--- config.mk ---
export PLATFORM = ihp-sg13g2
export DESIGN_NAME = spi_master_byte
export DESIGN_NICKNAME = d
export VERILOG_FILES = /design/src/rtl/spi_pkg.sv /design/src/rtl/spi_phase_timer.sv /design/src/rtl/spi_master_byte.sv
export SDC_FILE = /design/constraint.sdc
export NUM_CORES = 1
export LEC_CHECK = 0
export CORE_MARGIN = 20
export CORE_UTILIZATION = 38
export DETAILED_ROUTE_END_ITERATION = 12
export DONT_BUFFER_PORTS = 1
export GPL_TIMING_DRIVEN = 0
export PLACE_DENSITY = 0.55
export SLEW_MARGIN = 20
export SYNTH_ARGS = -nofsm -noshare
export SYNTH_HDL_FRONTEND = slang
export SYNTH_SLANG_ARGS = --single-unit
--- constraint.sdc ---
create_clock -name clk -period 2.1 [get_ports clk]
set_input_delay 0.42 -clock clk [delete_from_list [all_inputs] [get_ports clk]]
set_output_delay 0.42 -clock clk [all_outputs]
set_load 0.05 [all_outputs]
--- src/rtl/spi_pkg.sv ---
// Shared types and helpers for the byte-oriented SPI master.
package spi_pkg;

    localparam int SPI_BITS = 8;

    typedef enum logic [2:0] {
        ST_IDLE   = 3'd0,
        ST_SETUP  = 3'd1,
        ST_LOW    = 3'd2,
        ST_HIGH   = 3'd3,
        ST_GAP    = 3'd4,
        ST_HOLD   = 3'd5,
        ST_CSIDLE = 3'd6
    } spi_master_state_t;

    // Phase timer width. SETUP loads CS_SETUP+1 (one extra cycle for the
    // latch-then-drive-CS step), so the counter must hold max+1.
    function automatic int phase_timer_width(input int half_div, input int cs_setup,
                                             input int cs_hold, input int cs_idle,
                                             input int byte_gap);
        int m;
        m = half_div;
        if (cs_setup > m) m = cs_setup;
        if (cs_hold  > m) m = cs_hold;
        if (cs_idle  > m) m = cs_idle;
        if (byte_gap > m) m = byte_gap;
        return $clog2(m + 2);
    endfunction

endpackage

--- src/rtl/spi_phase_timer.sv ---
// Loadable down-counter; expired pulses for one cycle when a loaded
// interval of load_val cycles has elapsed.
module spi_phase_timer #(
    parameter int W = 4
) (
    input  logic         clk,
    input  logic         reset,
    input  logic         load,
    input  logic [W-1:0] load_val,
    output logic         expired
);
    logic [W-1:0] cnt;
    logic         armed;

    // Count down after a load; disarm once zero is reached so expired is a single pulse.
    always_ff @(posedge clk or posedge reset) begin
        if (reset) begin
            cnt   <= '0;
            armed <= 1'b0;
        end else if (load) begin
            cnt   <= load_val - W'(1);
            armed <= 1'b1;
        end else if (armed) begin
            if (cnt == '0) armed <= 1'b0;
            else           cnt   <= cnt - W'(1);
        end
    end

    assign expired = armed && (cnt == '0);

endmodule

--- src/rtl/spi_master_byte.sv ---
// SPI mode-0 master, one byte per request, CS held across bytes until a
// byte flagged last completes. All outputs are registered.
module spi_master_byte
    import spi_pkg::*;
#(
    parameter int HALF_DIV = 2,
    parameter int CS_SETUP = 2,
    parameter int CS_HOLD  = 2,
    parameter int CS_IDLE  = 4,
    parameter int BYTE_GAP = 4
) (
    input  logic       clk,
    input  logic       reset,
    input  logic       start,
    input  logic [7:0] tx,
    input  logic       last,
    output logic       ready,
    output logic       busy,
    output logic [7:0] rx,
    output logic       rx_valid,
    output logic       spi_cs_n,
    output logic       spi_sclk,
    output logic       spi_tx,
    input  logic       spi_rx
);
    localparam int TW = phase_timer_width(HALF_DIV, CS_SETUP, CS_HOLD, CS_IDLE, BYTE_GAP);
    localparam logic [TW-1:0] T_SETUP = TW'(CS_SETUP + 1);
    localparam logic [TW-1:0] T_HALF  = TW'(HALF_DIV);
    localparam logic [TW-1:0] T_HOLD  = TW'(CS_HOLD);
    localparam logic [TW-1:0] T_IDLE  = TW'(CS_IDLE);
    localparam logic [TW-1:0] T_GAP   = TW'(BYTE_GAP);

    if (HALF_DIV < 1 || CS_SETUP < 1 || CS_HOLD < 1 || CS_IDLE < 1 || BYTE_GAP < 1) begin : g_param_check
        $error("spi_master_byte: all timing parameters must be >= 1");
    end

    spi_master_state_t state, state_d;

    logic [SPI_BITS-1:0] tx_shift, tx_shift_d;
    logic [SPI_BITS-1:0] rx_shift, rx_shift_d;
    logic [2:0]          bit_cnt, bit_cnt_d;
    logic                last_q, last_d;

    logic       ready_d, busy_d, rx_valid_d, cs_n_d, sclk_d, spi_tx_d;
    logic [7:0] rx_d;

    logic          tmr_load, tmr_expired;
    logic [TW-1:0] tmr_val;

    logic accept;
    assign accept = start && ready;

    spi_phase_timer #(.W(TW)) u_timer (
        .clk      (clk),
        .reset    (reset),
        .load     (tmr_load),
        .load_val (tmr_val),
        .expired  (tmr_expired)
    );

    // State register.
    always_ff @(posedge clk or posedge reset) begin
        if (reset) state <= ST_IDLE;
        else       state <= state_d;
    end

    // Next-state: every timed state advances on the phase-timer pulse.
    always_comb begin
        state_d = state;
        case (state)
            ST_IDLE:   if (accept)      state_d = ST_SETUP;
            ST_SETUP:  if (tmr_expired) state_d = ST_LOW;
            ST_LOW:    if (tmr_expired) state_d = ST_HIGH;
            ST_HIGH:   if (tmr_expired) begin
                           if (bit_cnt != 3'd0) state_d = ST_LOW;
                           else if (last_q)     state_d = ST_HOLD;
                           else                 state_d = ST_GAP;
                       end
            ST_GAP:    if (accept)      state_d = ST_LOW;
            ST_HOLD:   if (tmr_expired) state_d = ST_CSIDLE;
            ST_CSIDLE: if (tmr_expired) state_d = ST_IDLE;
            default:                    state_d = ST_IDLE;
        endcase
    end

    // Output/datapath next values and timer reloads for each state.
    always_comb begin
        tx_shift_d = tx_shift;
        rx_shift_d = rx_shift;
        bit_cnt_d  = bit_cnt;
        last_d     = last_q;
        ready_d    = ready;
        busy_d     = busy;
        rx_d       = rx;
        rx_valid_d = 1'b0;
        cs_n_d     = spi_cs_n;
        sclk_d     = spi_sclk;
        spi_tx_d   = spi_tx;
        tmr_load   = 1'b0;
        tmr_val    = T_HALF;
        case (state)
            ST_IDLE: if (accept) begin
                tx_shift_d = tx;
                last_d     = last;
                bit_cnt_d  = 3'(SPI_BITS - 1);
                ready_d    = 1'b0;
                busy_d     = 1'b1;
                tmr_load   = 1'b1;
                tmr_val    = T_SETUP;
            end
            ST_SETUP: begin
                // CS and the first data bit go out one edge after the latch.
                cs_n_d   = 1'b0;
                spi_tx_d = tx_shift[SPI_BITS-1];
                if (tmr_expired) tmr_load = 1'b1;
            end
            ST_LOW: if (tmr_expired) begin
                sclk_d     = 1'b1;
                rx_shift_d = {rx_shift[SPI_BITS-2:0], spi_rx};
                tmr_load   = 1'b1;
            end
            ST_HIGH: if (tmr_expired) begin
                sclk_d   = 1'b0;
                tmr_load = 1'b1;
                if (bit_cnt != 3'd0) begin
                    bit_cnt_d  = bit_cnt - 3'd1;
                    tx_shift_d = {tx_shift[SPI_BITS-2:0], 1'b0};
                    spi_tx_d   = tx_shift[SPI_BITS-2];
                end else begin
                    rx_d       = rx_shift;
                    rx_valid_d = 1'b1;
                    tmr_val    = last_q ? T_HOLD : T_GAP;
                end
            end
            ST_GAP: begin
                if (tmr_expired) ready_d = 1'b1;
                if (accept) begin
                    tx_shift_d = tx;
                    last_d     = last;
                    bit_cnt_d  = 3'(SPI_BITS - 1);
                    ready_d    = 1'b0;
                    spi_tx_d   = tx[7];
                    tmr_load   = 1'b1;
                end
            end
            ST_HOLD: if (tmr_expired) begin
                cs_n_d   = 1'b1;
                spi_tx_d = 1'b0;
                tmr_load = 1'b1;
                tmr_val  = T_IDLE;
            end
            ST_CSIDLE: if (tmr_expired) begin
                ready_d = 1'b1;
                busy_d  = 1'b0;
            end
            default: ;
        endcase
    end

    // Datapath and output registers.
    always_ff @(posedge clk or posedge reset) begin
        if (reset) begin
            tx_shift <= '0;
            rx_shift <= '0;
            bit_cnt  <= '0;
            last_q   <= 1'b0;
            ready    <= 1'b1;
            busy     <= 1'b0;
            rx       <= '0;
            rx_valid <= 1'b0;
            spi_cs_n <= 1'b1;
            spi_sclk <= 1'b0;
            spi_tx   <= 1'b0;
        end else begin
            tx_shift <= tx_shift_d;
            rx_shift <= rx_shift_d;
            bit_cnt  <= bit_cnt_d;
            last_q   <= last_d;
            ready    <= ready_d;
            busy     <= busy_d;
            rx       <= rx_d;
            rx_valid <= rx_valid_d;
            spi_cs_n <= cs_n_d;
            spi_sclk <= sclk_d;
            spi_tx   <= spi_tx_d;
        end
    end

endmodule

==> results.toml, run 1 <==
[status]
status = "completed"

[grt]
grt_max_degree = 9
antenna_found_initial = 0
grtUsageTotal_pct = 4.69
grt_pass1_wl_um = 9810
gr-total-overflow = 0
grt_pass1_vias = 1479

[logic_synthesis]
yosys_warnings = 1
ys_seq_elements = 41
synth.distinct_cells = 26
synth-seq-area-share_pct = 56.1
synthFlopType = "dfrbpq_1"
syn_inst = 179
synth_fp_nets = 192
syn_area_sq_um = 3580
avgSynthCellArea_sq_um = 20.0

[sta]
rsz0062_at_grt = "false"
relSlewSlack_pct = 83.4
finalWorstSetupSlack_ns = 0.532
final_max_slew_viol_count = 0
final.min_clock_period_ns = 1.57
max_freq_mhz = 638
worstMarginPinSlew_ns = 0.415
final-hold-violation-count = 0
fin_skew_ns = 0.00602
drv_fanout = 0
tns_ns = 0
fin_crit_sh_pct = 74.7
whs_ns = 0.287
setup_viol = 0

[clock_tree]
cts_tree = "built"
clkTransAtPathRegs_ns = 0.04
cts_setup_buffers = 0
cts-root-buf = "buf_4"
cts.repair.resized = 0
hold_buffers = 0
cts_max_level = 3
numCtsBuffers = 9
clock-sinks = 41
clkLatencyLatePin_ns = 0.23
clockBufferDepth = 2

[floorplanning]
coreArea_sq_um = 8750
taps = 0
initial_core_util_pct = 40.9
row_count = 24
io_pins = 27
die-area_sq_um = 18800
dieWidth_um = 137
die_h_um = 137

[finish]
num_antenna_cells = 0
area_delta_synth_final_pct = 7.15
most-common-layout-cells = "dfrbpq_1, mux2_1, buf_1, inv_1"
utilization_pct = 43.8
drive_gt1_share_pct = 7.73
final_common_cell = "dfrbpq_1"
fin_nets = 215

[pwr]
power_density_nw_per_um2 = 648
ir_drop_v = 0.00416
seq_power_share_pct = 60.6
intPower_w = 0.00184
p_sw_share_pct = 26.1
p_clk_share_pct = 14.2
pwr-share-comb_pct = 25.2
p_leak_nw = 323
netSwitchingPower_w = 0.000648

[critical_path]
worstSetupEndpointType = "flip-flop"
reg2regPathDepth = 8
r2r-start = "state[0]"
crit_type = "flip-flop to flip-flop"
reg2reg_to = "tx_shift[2]"
regToRegSetupSlack_ns = 0.53
crit_fanout = 8
crit_required_ns = 2.21
critPathLaunchType = "flip-flop"
crit_arrival_ns = 1.68

[placement]
place_congestion = 0.490
pre_cts_ws_ns = 0.494
hpwlAfterDp_um = 4530
portBuffers = 0

[drt]
wl_metal2_um = 3260
drt_first_pass_iters = 4
drt_wl_total_um = 6050
num_vias = 1353
metal4WireLength_um = 89
wl_metal3_um = 2700
antenna_left = 0
drtIter0Drc = 85
viasPerCell = 6.54
wl_per_cell_um = 29.2
remaining_drc_errors = 0

[worst_hold_path]
min-delay-start = "tx[0]"
hp-class = "input pin to flip-flop"
worstHoldPathCells = 2
min_to = "tx_shift[0]"

[job]
drv_cap = 0
==> sequential cells by signal (all words and copies together), names as in the netlist <==
register / cells
rx_shift: 8
spi_cs_n: 1
state: 3
rx_valid: 1
spi_sclk: 1
rx: 8
ready: 1
spi_tx: 1
busy: 1
bit_cnt: 3
last_q: 1
tx_shift: 8
u_timer.armed: 1
u_timer.cnt: 3
==> critical path, cell delays in order (launching register included) <==
cell and delay, ns:
dfrbpq_1 0.19, buf_4 0.09, buf_1 0.13, nor2_1 0.16, nand2_2 0.15, a22oi_1 0.21
buf_8 0.13, buf_1 0.18, mux2_1 0.20
==> final cells by class <==
cell class / count / area [sq um]
Inverter: 8 / 43.5
Multi-Input combinational cell: 122 / 1430
Timing Repair Buffer: 12 / 87.1
Sequential cell: 41 / 2010
Clock buffer: 9 / 131
Clock inverter: 7 / 38.1
Fill cell: 533 / 4920
Buffer: 8 / 96.2
==> stage by stage <==
stage,cells,area (sq um),power [W]
final,207,3830,0.00248
after global routing,207,3830,0.00261
after CTS,207,3830,0.00250
after detailed placement,191,3670,0.00215
after global placement,179,3580,0.00210
after floorplan,179,3580,0.00200
==> layer usage <==
metal	global-route usage, %	up-vias	part of all wire [%]
Metal5	0	-	0
Metal4	0	0	1.5
Metal3	7.23	22	45
Metal2	12.2	613	54
Metal1	-	718	-
==> how the worst max path moves through the flow <==
stage	start	endpoint	slack [ns]	cells past startpoint
floorplan	reset	bit_cnt[0]	0.76	1
global placement	reset	rx_valid	0.49	1
detailed placement	reset	rx_valid	0.49	5
CTS	state[0]	tx_shift[2]	0.54	8
global route	state[0]	tx_shift[2]	0.40	8
finish	state[0]	tx_shift[2]	0.53	8
==> logic make-up after synthesis <==
kind of cell    count (synthesis)  synth area share [%]
simple gates                   58                  14.6
xor+xnor                        1                 0.406
mux                            31                  15.7
buf+inv                        16                  3.90
flops                          41                  56.1
compound gates                 32                  9.28
==> cells in the mapped netlist, drive strengths merged, types with 5 or more instances <==
master	number	area share [%]
mux2	31	16
nor2	12	2.5
nor3	6	1.7
o21ai	12	3.0
buf	8	2.7
a21o	5	1.8
inv	8	1.2
nand2	13	2.7
a21oi	8	2.0
dfrbpq	41	56
nand3	7	1.8
==> power groups by stage <==
stage / Clock (W) / Sequential (W) / Combinational (W)
after detailed placement: 0 / 0.00152 / 0.000630
after global placement: 0 / 0.00151 / 0.000592
after CTS: 0.000366 / 0.00151 / 0.000627
final: 0.000353 / 0.00150 / 0.000627
after floorplan: 0 / 0.00148 / 0.000515
after global routing: 0.000399 / 0.00153 / 0.000689
Note: power is estimated with default switching activity, not from simulation.
==> run 2, diff against run 1 <==
- PLACE_DENSITY: 0.55 -> 0.57
- clock period: 2.1 -> 1.4 ns (I/O delays scaled with it)
==> results.toml, run 2 (synthesis results as in run 1) <==
[status]
status = "completed"

[floorplanning]
initial_core_util_pct = 40.9
die_h_um = 137
dieWidth_um = 137
io_pins = 27
coreArea_sq_um = 8750
row_count = 24
taps = 0
die-area_sq_um = 18800

[finish]
stdcell_count = 212
fin_nets = 220
num_antenna_cells = 0
top_regs = "rx: 8 flops, rx_shift: 8 flops, tx_shift: 8 flops"
most-common-layout-cells = "dfrbpq_1, mux2_1, buf_1, inv_1, buf_4"
drive_gt1_share_pct = 9.91
final_area_sq_um = 3890
area_delta_synth_final_pct = 8.62
final_common_cell = "dfrbpq_1"

[grt]
gr-total-overflow = 0
antenna_found_initial = 0
grt_max_degree = 9
grtUsageTotal_pct = 4.58
grt_pass1_wl_um = 9360
grt_pass1_vias = 1447

[clock_tree]
hold_buffers = 0
clockBufferDepth = 2
numCtsBuffers = 9
clock-sinks = 41
cts-root-buf = "buf_4"
cts_tree = "built"
clkLatencyLatePin_ns = 0.24
cts_max_level = 3
clkTransAtPathRegs_ns = 0.05

[pwr]
ir_drop_v = 0.00421
p_leak_nw = 323
power_density_nw_per_um2 = 966
total_power_w = 0.00375

[critical_path]
critical_path.most_common_cell = "buf_4"
worstPathCellList = "nand2b_1, buf_4, buf_4, or3_1, a22oi_1, buf_8, buf_2, mux2_1"
critPathLaunchType = "flip-flop"
crit_type = "flip-flop to flip-flop"
crit_family = "buffers and inverters"
cpMaxStageDelayCell = "dfrbpq_2"
critical-path-max-stage-delay_ns = 0.20
crit_required_ns = 1.52
worstSetupEndpointType = "flip-flop"
cp_num_buf_inv = 4
crit_arrival_ns = 1.44
crit_fanout = 8

[sta]
worstMarginPinSlew_ns = 0.371
drv_fanout = 0
relSlewSlack_pct = 85.2
whs_ns = 0.142
fin_crit_sh_pct = 94.1
final.min_clock_period_ns = 1.32
setup_viol = 0
final_max_slew_viol_count = 0
max_freq_mhz = 759
fin_skew_ns = 0.00557
rsz0062_at_grt = "false"
final-hold-violation-count = 0

[worst_hold_path]
hp-class = "input pin to flip-flop"

[placement]
place_congestion = 0.501
placed_cell_area_sq_um = 3670
portBuffers = 0
dp_cells = 191
hpwlAfterDp_um = 4360

[drt]
remaining_drc_errors = 0
wl_per_cell_um = 28.0
drt_first_pass_iters = 4
num_vias = 1378
drt_wl_total_um = 5930
antenna_left = 0
drtIter0Drc = 124
viasPerCell = 6.50

[job]
drv_cap = 0
-- run 2: changes by cell type in the layout (fill, tap and decap cells not counted) --
| cell | before | now |
|---|---|---|
| nor2_2 | 1 | 2 |
| nor2_1 | 11 | 10 |
| buf_2 | 0 | 2 |
| dfrbpq_1 | 41 | 40 |
| buf_4 | 12 | 13 |
| dfrbpq_2 | 0 | 1 |
| buf_1 | 16 | 18 |
-- run 2: path summary, 6_finish.rpt --
path,depth (start not counted),slack [ns],to,from
max,8,0.08,tx_shift[7],u_timer.cnt[0]
min,2,0.14,tx_shift[0],tx[0]
max reg2reg,8,0.08,tx_shift[7],u_timer.cnt[0]
min reg2reg,2,0.30,spi_cs_n,spi_cs_n
max in group asynchronous,5,0.21,rx[5],reset
min in group asynchronous,2,0.37,tx_shift[6],reset
-- run 2: through the flow --
stage	setup slack [ns]	util [%]	setup TNS, ns
after floorplan	0.198	-	0
after global placement	-0.0570	40.9	-2.24
after detailed placement	-0.166	41.9	-1.60
after CTS	0.00884	44.2	0
after global routing	0.00273	44.4	0
final	0.0832	44.4	0
-- run 2: layout make-up --
class | instances | area [sq um]
repair buffers | 17 | 134
fillers | 518 | 4870
plain buffers | 8 | 96.2
clock inverters | 7 | 38.1
multi-input cells | 122 | 1430
inverters | 8 | 43.5
flip-flops and latches | 41 | 2010
clock buffers | 9 | 131
-- run 2: repair_timing --
action / in CTS / in global routing
endpoints found under the setup margin: 8 / 18
resized for setup: 2 / 4
hold endpoints to repair: 0 / 0
setup buffers: 4 / 1
pin swaps: 1 / 2
-- run 2: per-layer routing --
layer   share of wire [%]  wire length [um]  vias to the layer above  global-route usage, %
Metal1                  -                 -                      718                      -
Metal2                 50              2950                      629                   11.3
Metal3                 48              2850                       31                   7.47
Metal4                2.3               134                        0                      0
Metal5                  0                 0                        -                      0
-- run 2: power breakdown --
part	switching, W	internal [W]	total (W)
clock network	0.000286	0.000251	0.000538
logic	0.000468	0.000496	0.000964
registers	0.000221	0.00203	0.00225
==> run 3, diff against run 2 <==
- PLACE_DENSITY: 0.57 -> 0.55
- clock period: 1.4 -> 1.6 ns (I/O delays scaled with it)
==> results.toml, run 3 (synthesis results as in run 1) <==
[sta]
rsz0062_at_grt = "false"
fin_skew_ns = 0.00615
final_max_slew_viol_count = 0
fin_crit_sh_pct = 93.0
max_freq_mhz = 672
tns_ns = 0
setup_viol = 0
final-hold-violation-count = 0
drv_fanout = 0
worstMarginPinSlew_ns = 0.417
final.min_clock_period_ns = 1.49
relSlewSlack_pct = 83.4

[finish]
final_common_cell = "dfrbpq_1"
fin_nets = 217
most-common-layout-cells = "dfrbpq_1, mux2_1, buf_1, inv_1"
num_antenna_cells = 0
drive_gt1_share_pct = 8.13
area_delta_synth_final_pct = 7.61
top_regs = "rx: 8 flops, rx_shift: 8 flops, tx_shift: 8 flops"

[drt]
antenna_left = 0
remaining_drc_errors = 0
drt_first_pass_iters = 4
wl_per_cell_um = 29.0
num_vias = 1356
viasPerCell = 6.49
drt_wl_total_um = 6070
drtIter0Drc = 92

[placement]
place_congestion = 0.490
portBuffers = 0
hpwlAfterDp_um = 4530

[pwr]
ir_drop_v = 0.00546
power_density_nw_per_um2 = 849
total_power_w = 0.00327
p_leak_nw = 323

[grt]
grt_pass1_vias = 1479
grtUsageTotal_pct = 4.69
grt_pass1_wl_um = 9810
grt_max_degree = 9
gr-total-overflow = 0
antenna_found_initial = 0

[clock_tree]
clock-sinks = 41
clkLatencyLatePin_ns = 0.23
hold_buffers = 0
cts-root-buf = "buf_4"
clkTransAtPathRegs_ns = 0.04
numCtsBuffers = 9
cts_tree = "built"
cts_max_level = 3
clockBufferDepth = 2

[status]
status = "completed"

[floorplanning]
row_count = 24
io_pins = 27
die_h_um = 137
taps = 0
initial_core_util_pct = 40.9
dieWidth_um = 137
coreArea_sq_um = 8750
die-area_sq_um = 18800

[critical_path]
critPathLaunchType = "flip-flop"
worstSetupEndpointType = "flip-flop"
crit_type = "flip-flop to flip-flop"
crit_fanout = 8
crit_arrival_ns = 1.60
crit_required_ns = 1.71

[job]
drv_cap = 0

[worst_hold_path]
hp-class = "input pin to flip-flop"
## run 3: through the flow
step	cells	hold slack [ns]	area [sq um]	utilization (%)	setup WS, ns
3_3_place_gp	179	0.279	3580	40.9	0.0858
2_1_floorplan	179	0.263	3580	-	0.358
4_1_cts	207	0.177	3830	43.8	0.0351
3_5_place_dp	191	0.283	3670	41.9	0.0450
6_report	209	0.188	3850	44.0	0.112
5_1_grt	209	0.180	3850	44.0	0.00263
## run 3: per-layer routing
metal | vias up | GRT usage, % | routed length [um]
Metal1 | 720 | - | -
Metal2 | 613 | 12.2 | 3240
Metal3 | 23 | 7.23 | 2720
Metal4 | 0 | 0 | 107
Metal5 | - | 0 | 0
## run 3: cell type report
type	instances	area, sq um
Buffer	8	96.2
Clock buffer	9	131
Clock inverter	7	38.1
Fill cell	533	4900
Inverter	8	43.5
Multi-Input combinational cell	122	1430
Sequential cell	41	2010
Timing Repair Buffer	14	103
## run 3: timing repair
item	4_1_cts	5_1_grt
setup buffers	0	2
gates resized for setup	0	1
setup endpoints to repair	0	6
## run 3: worst max-delay path: stages, from the launching register on
cell and delay [ns]:
dfrbpq_1 0.19, buf_4 0.09, buf_1 0.13, nor2_1 0.16, nand2_2 0.15, a22oi_1 0.21
buf_8 0.13, buf_2 0.13, mux2_1 0.18
## run 3: power by group
part	total, W	switching, W	internal, W
Clock	0.000464	0.000244	0.000220
Combinational	0.000830	0.000411	0.000420
Sequential	0.00197	0.000199	0.00178
Total	0.00327	0.000853	0.00242
## run 3: worst paths after layout
path | startpoint | endpoint | slack, ns | cells after the start
max | state[0] | tx_shift[2] | 0.11 | 8
min | tx[0] | tx_shift[0] | 0.19 | 2
max reg2reg | state[0] | tx_shift[2] | 0.11 | 8
min reg2reg | spi_cs_n | spi_cs_n | 0.30 | 2
max in group asynchronous | reset | rx[5] | 0.35 | 5
min in group asynchronous | reset | rx[1] | 0.42 | 2
